<file path="src/rtl/unified_mem_arbiter.sv">
// unified_mem_arbiter
// Shares one single-port instruction/data memory between the fetch port and
// the data port. One access is in flight at a time: the grant registers the
// winning request, the next cycle strobes mem_en, and the owner gets a
// one-cycle response MEM_LAT cycles after the strobe. The data port wins ties.
//
// Optional build macro: ARB_STARVE_GUARD_EN
//   When defined, a saturating 4-bit counter tracks data grants issued while
//   fetch is waiting. Once it reaches STARVE_MAX, fetch wins the next tie.
//
// state  | meaning
// IDLE   | no access in flight, grants may be issued
// ISSUE  | mem_en cycle with the registered request fields
// WAIT   | counting down MEM_LAT, response when counter reaches 1
module unified_mem_arbiter #(
    parameter int ADDR_W     = 32,
    parameter int DATA_W     = 32,
    parameter int MEM_LAT    = 2,
    parameter int STARVE_MAX = 4
) (
    input  logic                  clk_i,
    input  logic                  rst_ni,
    input  logic                  if_req_i,
    input  logic [ADDR_W-1:0]     if_addr_i,
    output logic                  if_gnt_o,
    output logic                  if_rvalid_o,
    output logic [DATA_W-1:0]     if_rdata_o,
    input  logic                  dm_req_i,
    input  logic                  dm_we_i,
    input  logic [DATA_W/8-1:0]   dm_be_i,
    input  logic [ADDR_W-1:0]     dm_addr_i,
    input  logic [DATA_W-1:0]     dm_wdata_i,
    output logic                  dm_gnt_o,
    output logic                  dm_rvalid_o,
    output logic [DATA_W-1:0]     dm_rdata_o,
    output logic                  mem_en_o,
    output logic                  mem_we_o,
    output logic [DATA_W/8-1:0]   mem_be_o,
    output logic [ADDR_W-1:0]     mem_addr_o,
    output logic [DATA_W-1:0]     mem_wdata_o,
    input  logic [DATA_W-1:0]     mem_rdata_i,
    output logic                  busy_o
);

    localparam int BE_W = DATA_W / 8;

    if (MEM_LAT < 1 || MEM_LAT > 15) begin : g_bad_lat
        $error("unified_mem_arbiter: MEM_LAT must be within 1..15");
    end
    if (STARVE_MAX < 1 || STARVE_MAX > 15) begin : g_bad_starve
        $error("unified_mem_arbiter: STARVE_MAX must be within 1..15");
    end

    typedef enum logic [1:0] {
        ST_IDLE  = 2'd0,
        ST_ISSUE = 2'd1,
        ST_WAIT  = 2'd2
    } state_e;

    typedef enum logic [1:0] {
        OWN_NONE = 2'd0,
        OWN_IF   = 2'd1,
        OWN_DM   = 2'd2
    } owner_e;

    state_e              state_q, state_d;
    owner_e              owner_q, owner_d;
    logic [3:0]          cnt_q, cnt_d;
    logic                we_q, we_d;
    logic [BE_W-1:0]     be_q, be_d;
    logic [ADDR_W-1:0]   addr_q, addr_d;
    logic [DATA_W-1:0]   wdata_q, wdata_d;
    logic                fetch_first;
    logic                resp_cyc;

`ifdef ARB_STARVE_GUARD_EN
    logic [3:0] starve_q;

    assign fetch_first = if_req_i && (starve_q == 4'(STARVE_MAX));

    // Count data grants that overtook a waiting fetch; cleared once fetch is served or gives up.
    always_ff @(posedge clk_i or negedge rst_ni) begin
        if (!rst_ni) begin
            starve_q <= 4'd0;
        end else if (!if_req_i || if_gnt_o) begin
            starve_q <= 4'd0;
        end else if (dm_gnt_o && (starve_q != 4'hF)) begin
            starve_q <= starve_q + 4'd1;
        end
    end
`else
    assign fetch_first = 1'b0;
`endif

    // Grant decision: only in IDLE, data first unless the starvation guard hands the tie to fetch.
    always_comb begin
        if_gnt_o = 1'b0;
        dm_gnt_o = 1'b0;
        if (rst_ni && (state_q == ST_IDLE)) begin
            if (dm_req_i && !fetch_first) begin
                dm_gnt_o = 1'b1;
            end else if (if_req_i) begin
                if_gnt_o = 1'b1;
            end
        end
    end

    // Next-state, latency counter and capture of the granted request.
    always_comb begin
        state_d = state_q;
        owner_d = owner_q;
        cnt_d   = cnt_q;
        we_d    = we_q;
        be_d    = be_q;
        addr_d  = addr_q;
        wdata_d = wdata_q;
        case (state_q)
            ST_IDLE: begin
                if (dm_gnt_o) begin
                    state_d = ST_ISSUE;
                    owner_d = OWN_DM;
                    we_d    = dm_we_i;
                    be_d    = dm_be_i;
                    addr_d  = dm_addr_i;
                    wdata_d = dm_wdata_i;
                end else if (if_gnt_o) begin
                    state_d = ST_ISSUE;
                    owner_d = OWN_IF;
                    we_d    = 1'b0;
                    be_d    = '1;
                    addr_d  = if_addr_i;
                    wdata_d = '0;
                end
            end
            ST_ISSUE: begin
                state_d = ST_WAIT;
                cnt_d   = 4'(MEM_LAT);
            end
            ST_WAIT: begin
                if (cnt_q == 4'd1) begin
                    state_d = ST_IDLE;
                    owner_d = OWN_NONE;
                    cnt_d   = 4'd0;
                end else begin
                    cnt_d = cnt_q - 4'd1;
                end
            end
            default: begin
                state_d = ST_IDLE;
                owner_d = OWN_NONE;
                cnt_d   = 4'd0;
            end
        endcase
    end

    // State and request registers; reset abandons any access in flight.
    always_ff @(posedge clk_i or negedge rst_ni) begin
        if (!rst_ni) begin
            state_q <= ST_IDLE;
            owner_q <= OWN_NONE;
            cnt_q   <= 4'd0;
            we_q    <= 1'b0;
            be_q    <= '0;
            addr_q  <= '0;
            wdata_q <= '0;
        end else begin
            state_q <= state_d;
            owner_q <= owner_d;
            cnt_q   <= cnt_d;
            we_q    <= we_d;
            be_q    <= be_d;
            addr_q  <= addr_d;
            wdata_q <= wdata_d;
        end
    end

    // Memory strobe and response steering; data buses are zero whenever not valid.
    always_comb begin
        resp_cyc    = (state_q == ST_WAIT) && (cnt_q == 4'd1);
        if_rvalid_o = resp_cyc && (owner_q == OWN_IF);
        dm_rvalid_o = resp_cyc && (owner_q == OWN_DM);
        if_rdata_o  = if_rvalid_o ? mem_rdata_i : '0;
        dm_rdata_o  = (dm_rvalid_o && !we_q) ? mem_rdata_i : '0;
        mem_en_o    = (state_q == ST_ISSUE);
        mem_we_o    = mem_en_o && we_q;
        mem_wdata_o = mem_en_o ? wdata_q : '0;
        mem_be_o    = be_q;
        mem_addr_o  = addr_q;
        busy_o      = (state_q != ST_IDLE);
    end

endmodule

</file>
<file path="config.mk">
export PLATFORM = ihp-sg13g2
export DESIGN_NAME = unified_mem_arbiter
export DESIGN_NICKNAME = d
export VERILOG_FILES = /design/src/rtl/unified_mem_arbiter.sv
export SDC_FILE = /design/constraint.sdc
export NUM_CORES = 1
export LEC_CHECK = 0
export BUFFER_PORTS_ARGS = -buffer_cell sg13g2_buf_2
export CELL_PAD_IN_SITES_DETAIL_PLACEMENT = 0
export CELL_PAD_IN_SITES_GLOBAL_PLACEMENT = 1
export CORE_MARGIN = 18
export CORE_UTILIZATION = 33
export DETAILED_ROUTE_END_ITERATION = 8
export PLACE_DENSITY = 0.86
export SYNTH_ARGS = -nofsm -noshare
export SYNTH_HDL_FRONTEND = slang
export SYNTH_SLANG_ARGS = --single-unit
export TNS_END_PERCENT = 20
</file>
<file path="constraint.sdc">
create_clock -name clk_i -period 1.44 [get_ports clk_i]
set_clock_uncertainty 0.1 [all_clocks]
set_input_delay 0.072 -clock clk_i [delete_from_list [all_inputs] [get_ports clk_i]]
set_output_delay 0.072 -clock clk_i [all_outputs]
set_load 0.01 [all_outputs]
</file>
After elaboration in Yosys (flattened, before gate mapping). Cells that the tools add are included.

Output and inout bits: 139. Bits in registers: 77. Bits of input ports: 137.

$add $sub $neg: 1. Equal/unequal tests: 7. Bitwise gates (word level): 1. Reduce and logical (&&, ||, !) cells: 13. Muxes and demuxes: 24.

Operator list (number): two-way mux 32 bit (7); two-way mux 4 bit (3); case mux 2 bit (3 select lines) (2); case mux 4 bit (3 select lines) (1); two-way mux 2 bit (4); two-way mux 1 bit (7); logical AND 1 bit (6); equality test 2 x 1 -> 1 bit (second input constant) (2); equality test 2 bit (second input constant) (2); equality test 4 x 1 -> 1 bit (second input constant) (1); AND reduction 2 bit (2); nonzero test 2 bit (2); subtractor 4 x 1 -> 4 bit (second input constant) (1); != test 3 bit (second input constant) (1); AND reduction 3 bit (1); logical NOT 2 bit (1); != test 2 bit (second input constant) (1); logical NOT 1 bit (1); NOT 1 bit (1).

Longest topological paths before layout. Gate-level depths: netlist of run 1.

Word-level depth: 6. Depth in mapped cells: 11. Gate-level depth less buffers: 6.

Worst setup path after synthesis of run 1. OpenSTA, ideal clock, no wires.

Path kind: reg2out. From: register cnt_q[1]. To: output port dm_rdata_o[10]. Slack: 0.205 ns. Cell stages (with the launch flop): 6. Arrival: 1.063 ns. Buffers on the path: 1. Path through: dfrbpq_1 or2_1 or4_1 nor4_2 buf_8 and2_1.

Cells in the longest elaborated chain, start to end: 5.

RTL lines: start: declaration (RTL line 68) `logic [3:0] cnt_q, cnt_d;`; start signal: assignment (RTL line 169) `cnt_q <= cnt_d;`; equality test 4 x 1 -> 1 bit (RTL line 179) `resp_cyc = (state_q == ST_WAIT) && (cnt_q == 4'd1);`; logical AND 1 bit (RTL line 179); logical AND 1 bit (RTL line 181) `dm_rvalid_o = resp_cyc && (owner_q == OWN_DM);`; logical AND 1 bit (RTL line 183) `dm_rdata_o = (dm_rvalid_o && !we_q) ? mem_rdata_i : '0;`; two-way mux 32 bit (RTL line 183); end: declaration (RTL line 35) `output logic [DATA_W-1:0] dm_rdata_o,`.

No other way between the ends.

Worst setup path after layout of run 1.
From: register cnt_q[1]. To: output port if_rdata_o[26].

Cells in the longest elaborated chain, start to end: 4.

RTL lines: equality test 4 x 1 -> 1 bit (RTL line 179); logical AND 1 bit (RTL line 179); logical AND 1 bit (RTL line 180) `if_rvalid_o = resp_cyc && (owner_q == OWN_IF);`; two-way mux 32 bit (RTL line 182) `if_rdata_o = if_rvalid_o ? mem_rdata_i : '0;`; end: declaration (RTL line 27) `output logic [DATA_W-1:0] if_rdata_o,`.

No other way between the ends.

==> results of run 1 <==
[layer usage]
layer | global-route usage, % | wire [um] | up-vias
Metal5 | 0 | 0 | -
Metal4 | 0.898 | 1790 | 0
Metal3 | 12.8 | 9890 | 220
Metal2 | 25.3 | 13700 | 2375
Metal1 | - | - | 2600
[cell usage in the layout, fill, tap and decap left out, drive strengths merged, types with 2 or more instances in the layout]
master,n
buf,382
dlygate4sd3,102
and2,97
dfrbpq,77
nand2,68
inv,50
o21ai,38
a22oi,36
nand4,32
nand3,32
nand2b,5
nor2,4
or2,3
a21oi,3
nor2b,2
a21o,2
nor3,2
[sequential cells by signal, summed over array words and instances (netlist names)]
signal      cells
cnt_q           4
mem_addr_o     32
mem_be_o        4
owner_q         2
state_q         2
wdata_q        32
we_q            1
[metrics by stage]
step | area [um2] | power (mW) | setup slack, ps | util (%)
3_3_place_gp | 10200 | 6.82 | 111 | 45.9
5_1_grt | 12900 | 9.94 | -171 | 58.4
2_1_floorplan | 7510 | 5.80 | 205 | -
6_report | 12900 | 9.48 | -80.6 | 58.4
3_5_place_dp | 10200 | 6.86 | 101 | 45.9
4_1_cts | 12900 | 9.48 | -95.2 | 58.1
[synthesized netlist by cell type, drive strengths merged]
cell	number	area share [%]
and3	1	0.17
nand2b	5	0.60
o21ai	38	4.6
nand3	32	3.9
dfrbpq	77	50
nand4	32	4.6
a22oi	36	5.2
nor2	4	0.39
buf	43	6.1
inv	47	3.5
a21oi	3	0.36
or3	1	0.17
xor2	1	0.19
nor4	1	0.29
nand2	68	6.6
a21o	2	0.34
nor3	2	0.34
or4	1	0.19
nor2b	2	0.24
or2	3	0.36
and2	97	12
[tightest hold or removal path, cell delays in order]
cell     delay [ps]
buf_2            70
nor2_1           70
or3_1           120
a22oi_1          60
[kinds of logic (layout without fill, tap and decap cells)]
family / count (synthesis) / in the layout
xor+xnor: 1 / 1
buf+inv: 90 / 534
flops: 77 / 77
compound gates: 79 / 79
simple gates: 249 / 249
[final timing paths]
kind	end	cells after the start	from	slack (ps)
min	mem_be_o[3]	4	dm_req_i	40
max	if_rdata_o[26]	8	cnt_q[1]	-80
max reg2reg	mem_addr_o[14]	5	state_q[0]	170
min reg2reg	wdata_q[0]	2	wdata_q[0]	180
max in group asynchronous	mem_addr_o[30]	4	rst_ni	600
min in group asynchronous	wdata_q[25]	2	rst_ni	90
[timing repair]
item	CTS	global route
setup buffers	5	3
setup endpoints to repair	88	100
gates resized for setup	29	10
pin swaps	41	20
hold endpoints to repair	71	0
hold buffers	102	0
[final cells by class]
type,instances,area share [%]
timing repair buffer,467,39.5
sequential,77,29.2
multi-input combinational,329,23.4
clock buffer,17,5.79
inverter,47,2.00
clock inverter,3,0.126
[where the power goes]
part | switching (mW) | internal [mW]
Sequential | 0.419 | 4.31
Combinational | 1.19 | 1.18
Clock | 0.720 | 1.66
==> flow_summary.yaml, run 1 <==
outcome:
  status: "finished with violations"
  violations: "fanout limit, setup timing"
synthesis:
  yosys_register_bits: 77
  synth-compound-area-share_pct: 10.5
  synth_mux_area_share_pct: 0
  syn_avg_cell_area_um2: 15.1
  yosysSeqAreaShare_pct: 50.2
  syn_area_mm2: 0.00751
  syn-num-nets: 633
  yosys_warnings: 1
  synth_comb_area_leader: "simple AND/OR/NAND/NOR gates"
  yosys.area_share.xor_xnor_pct: 0.193
  ys_types: 26
  synth-simple-area-share_pct: 29.5
  syn_inst: 496
cts:
  cts_tree: "done"
  path_clk_slew_ps: 30
  clk_latency_ps: 290
  htree_levels: 4
  numCtsBuffers: 17
  cts_buffer_depth: 2
  cts-root-buf: "buf_8"
  clock_sinks: 77
setup_path:
  cp_common_cell: "buf_8"
  crit_family: "simple AND/OR/NAND/NOR gates"
  cp_num_buf_inv: 4
  cp-start-kind: "register"
  crit_fanout: 8
  critPathMaxStageDelay_ps: 220
  endpoint_kind: "output port"
  cp.arrival_ps: 1350
  cp_data_required_time_ps: 1270
  worst_path_max_delay_cell: "or4_1"
  crit_chain: "or2_1, or4_1, buf_1, nor3_2, buf_8, buf_8, and2_1, buf_2"
  critical_path_class: "reg2out"
finish:
  final_nets: 1076
  instances_no_fill: 940
  fillers: 1165
  antenna_cells: 0
  multi_input_area_mm2: 0.00302
  drive_gt1_share_pct: 34.1
  syn2layout_area_growth_pct: 72.3
  seqCellArea_mm2: 0.00378
routing:
  drt_pass1_iterations: 4
  routed_wl_um: 25400
  vias: 5195
  ant_nets: 0
  routedWlPerCell_um: 27.1
  via_per_inst: 5.53
  post-route-drc-count: 0
  drt-initial-drc-count: 377
placed_design:
  gp_congestion: 0.559
  dp.cells: 810
  dpl.hpwl_um: 19100
  port_buffers: 275
timing:
  maxSlewHeadroom_pct: 90.0
  min_period_ps: 1520
  finalHoldViolCount: 0
  setup_viol: 59
  setup_ws_ps: -80.6
  fin_setup_tns_ps: -3140
  drv_slew: 0
  hold_slack_ps: 39.4
  finalCritPeriodShare_pct: 106
  drv_fanout: 1
  worstMarginPinSlew_ps: 250
  rsz0062_at_grt: "true"
  fmax_ghz: 0.658
floorplan:
  n_tap_cell: 0
  die-area_mm2: 0.0349
  fp.dieW_um: 187
  rows: 39
  coreArea_mm2: 0.0221
  ios: 276
  start_util_pct: 33.9
  dieHeight_um: 187
power_and_ir_drop:
  powerDensity_mw_per_mm2: 732
  ir_worst_vdd_uv: 12400
  p_leak_nw: 705
global_route:
  grt_pass1_vias: 5186
  grt-ovfl-total: 0
  grt_pass1_wl_um: 37000
  grt_max_degree: 17
  antenna_found_initial: 0
  track_usage_pct: 9.39
flow_run:
  cap_violations: 0
worst_hold_path:
  hold_class: "in2reg"
(Power assumes the default switching activity.)
==> run 2, diff against run 1 <==
Settings changed: CELL_PAD_IN_SITES_DETAIL_PLACEMENT 0 to not set, CELL_PAD_IN_SITES_GLOBAL_PLACEMENT 1 to not set, CORE_UTILIZATION 33 to 25, PLACE_DENSITY 0.86 to 0.54, TNS_END_PERCENT 20 to not set.
==> flow_summary.yaml, run 2 (synthesis results as in run 1) <==
cts:
  numCtsBuffers: 17
  cts_tree: "done"
  cts_buffer_depth: 2
  path_clk_slew_ps: 30
  clock_sinks: 77
  htree_levels: 4
  cts-root-buf: "buf_8"
  clk_latency_ps: 290
timing:
  hold_slack_ps: 32.6
  worstMarginPinSlew_ps: 294
  drv_fanout: 1
  drv_slew: 0
  maxSlewHeadroom_pct: 88.3
  fmax_ghz: 0.636
  setup_viol: 63
  min_period_ps: 1570
  finalCritPeriodShare_pct: 109
  finalHoldViolCount: 0
  setup_ws_ps: -132
  rsz0062_at_grt: "true"
routing:
  vias: 5125
  ant_nets: 0
  routed_wl_um: 26000
  drt-initial-drc-count: 307
  routedWlPerCell_um: 27.6
  drt_pass1_iterations: 5
  post-route-drc-count: 0
  via_per_inst: 5.43
placed_design:
  port_buffers: 275
  post-place-ws_ps: 51.3
  gp_congestion: 0.593
  dpl.hpwl_um: 20100
setup_path:
  critical_path_class: "reg2out"
  worst_path_max_delay_cell: "or4_1"
  critPathMaxStageDelay_ps: 250
  ff2ff_path_depth: 5
  cp_common_cell: "buf_2"
  endpoint_kind: "output port"
  cp-start-kind: "register"
  crit_fanout: 4
  cp_data_required_time_ps: 1270
  cp_num_buf_inv: 3
  crit_family: "simple AND/OR/NAND/NOR gates"
  path_depth: 7
  cp.arrival_ps: 1400
  crit_chain: "or2_1, or4_1, nor4_2, buf_2, buf_2, and2_1, buf_2"
flow_run:
  cap_violations: 0
finish:
  antenna_cells: 0
  syn2layout_area_growth_pct: 74.5
  layout_common_cells: "buf_2, dlygate4sd3_1, and2_1"
  mostFrequentLayoutCell: "buf_2"
  fin_util_pct: 44.6
  fillers: 1775
  final_nets: 1079
  drive_gt1_share_pct: 35.3
floorplan:
  n_tap_cell: 0
  die-area_mm2: 0.0438
  ios: 276
  coreArea_mm2: 0.0294
  fp.dieW_um: 209
  rows: 45
  start_util_pct: 25.6
  dieHeight_um: 209
global_route:
  track_usage_pct: 7.74
  antenna_found_initial: 0
  grt_pass1_wl_um: 38400
  grt_max_degree: 17
  grt_pass1_vias: 5162
  grt-ovfl-total: 0
power_and_ir_drop:
  p_leak_nw: 1140
  ir_worst_vdd_uv: 17600
  powerDensity_mw_per_mm2: 727
worst_hold_path:
  hold_class: "in2async"
outcome:
  status: "finished with violations"
  violations: "fanout limit, setup timing"
run 2: per-stage QoR:
stage,TNS [ps],cell area [um2],total power [mW],std cells
final,-4670,13100,9.53,943
after global routing,-10890,13100,10.0,943
after CTS,-5460,12900,9.54,938
after detailed placement,0,10300,6.95,812
after global placement,0,10300,6.95,812
after floorplan,0,7510,5.80,496
run 2: report_power, final:
group          total [mW]  switching [mW]  internal [mW]
clock                2.36           0.694           1.67
combinational        2.44            1.20           1.24
sequential           4.73           0.431           4.30
total                9.53            2.32           7.21
run 2: layer usage:
layer,global-route usage [%],vias up,wire (um)
Metal1,-,2594,-
Metal4,0.913,0,1550
Metal3,10.8,178,10300
Metal2,20.6,2353,14200
Metal5,0,-,0
run 2: timing repair:
item,in CTS,in global routing
pin swaps,15,47
hold endpoints to repair,69,0
endpoints found under the setup margin,87,98
resized for setup,22,23
hold buffers,101,0
setup buffers,5,5
run 2: worst register-to-register path, stage delays in order (launching register included):
cell	delay (ps)
dfrbpq_1	200
nand2b_2	140
nand2b_1	290
buf_1	210
a22oi_1	130
nand3_1	110
run 2: area by class of cell:
type	count	area, um2	area share (%)
Sequential cell	77	3780	28.8
Clock buffer	17	749	5.72
Clock inverter	3	16.3	0.125
Multi-Input combinational cell	329	3050	23.2
Inverter	47	263	2.01
Timing Repair Buffer	470	5260	40.1
run 2: final timing paths:
kind | slack [ps] | startpoint | end
min | 30 | rst_ni | mem_addr_o[5]
max in group asynchronous | 620 | rst_ni | wdata_q[0]
max reg2reg | 120 | state_q[0] | mem_addr_o[21]
min in group clk_i | 50 | dm_req_i | mem_addr_o[18]
max | -130 | cnt_q[1] | dm_rdata_o[24]
min reg2reg | 180 | wdata_q[2] | wdata_q[2]
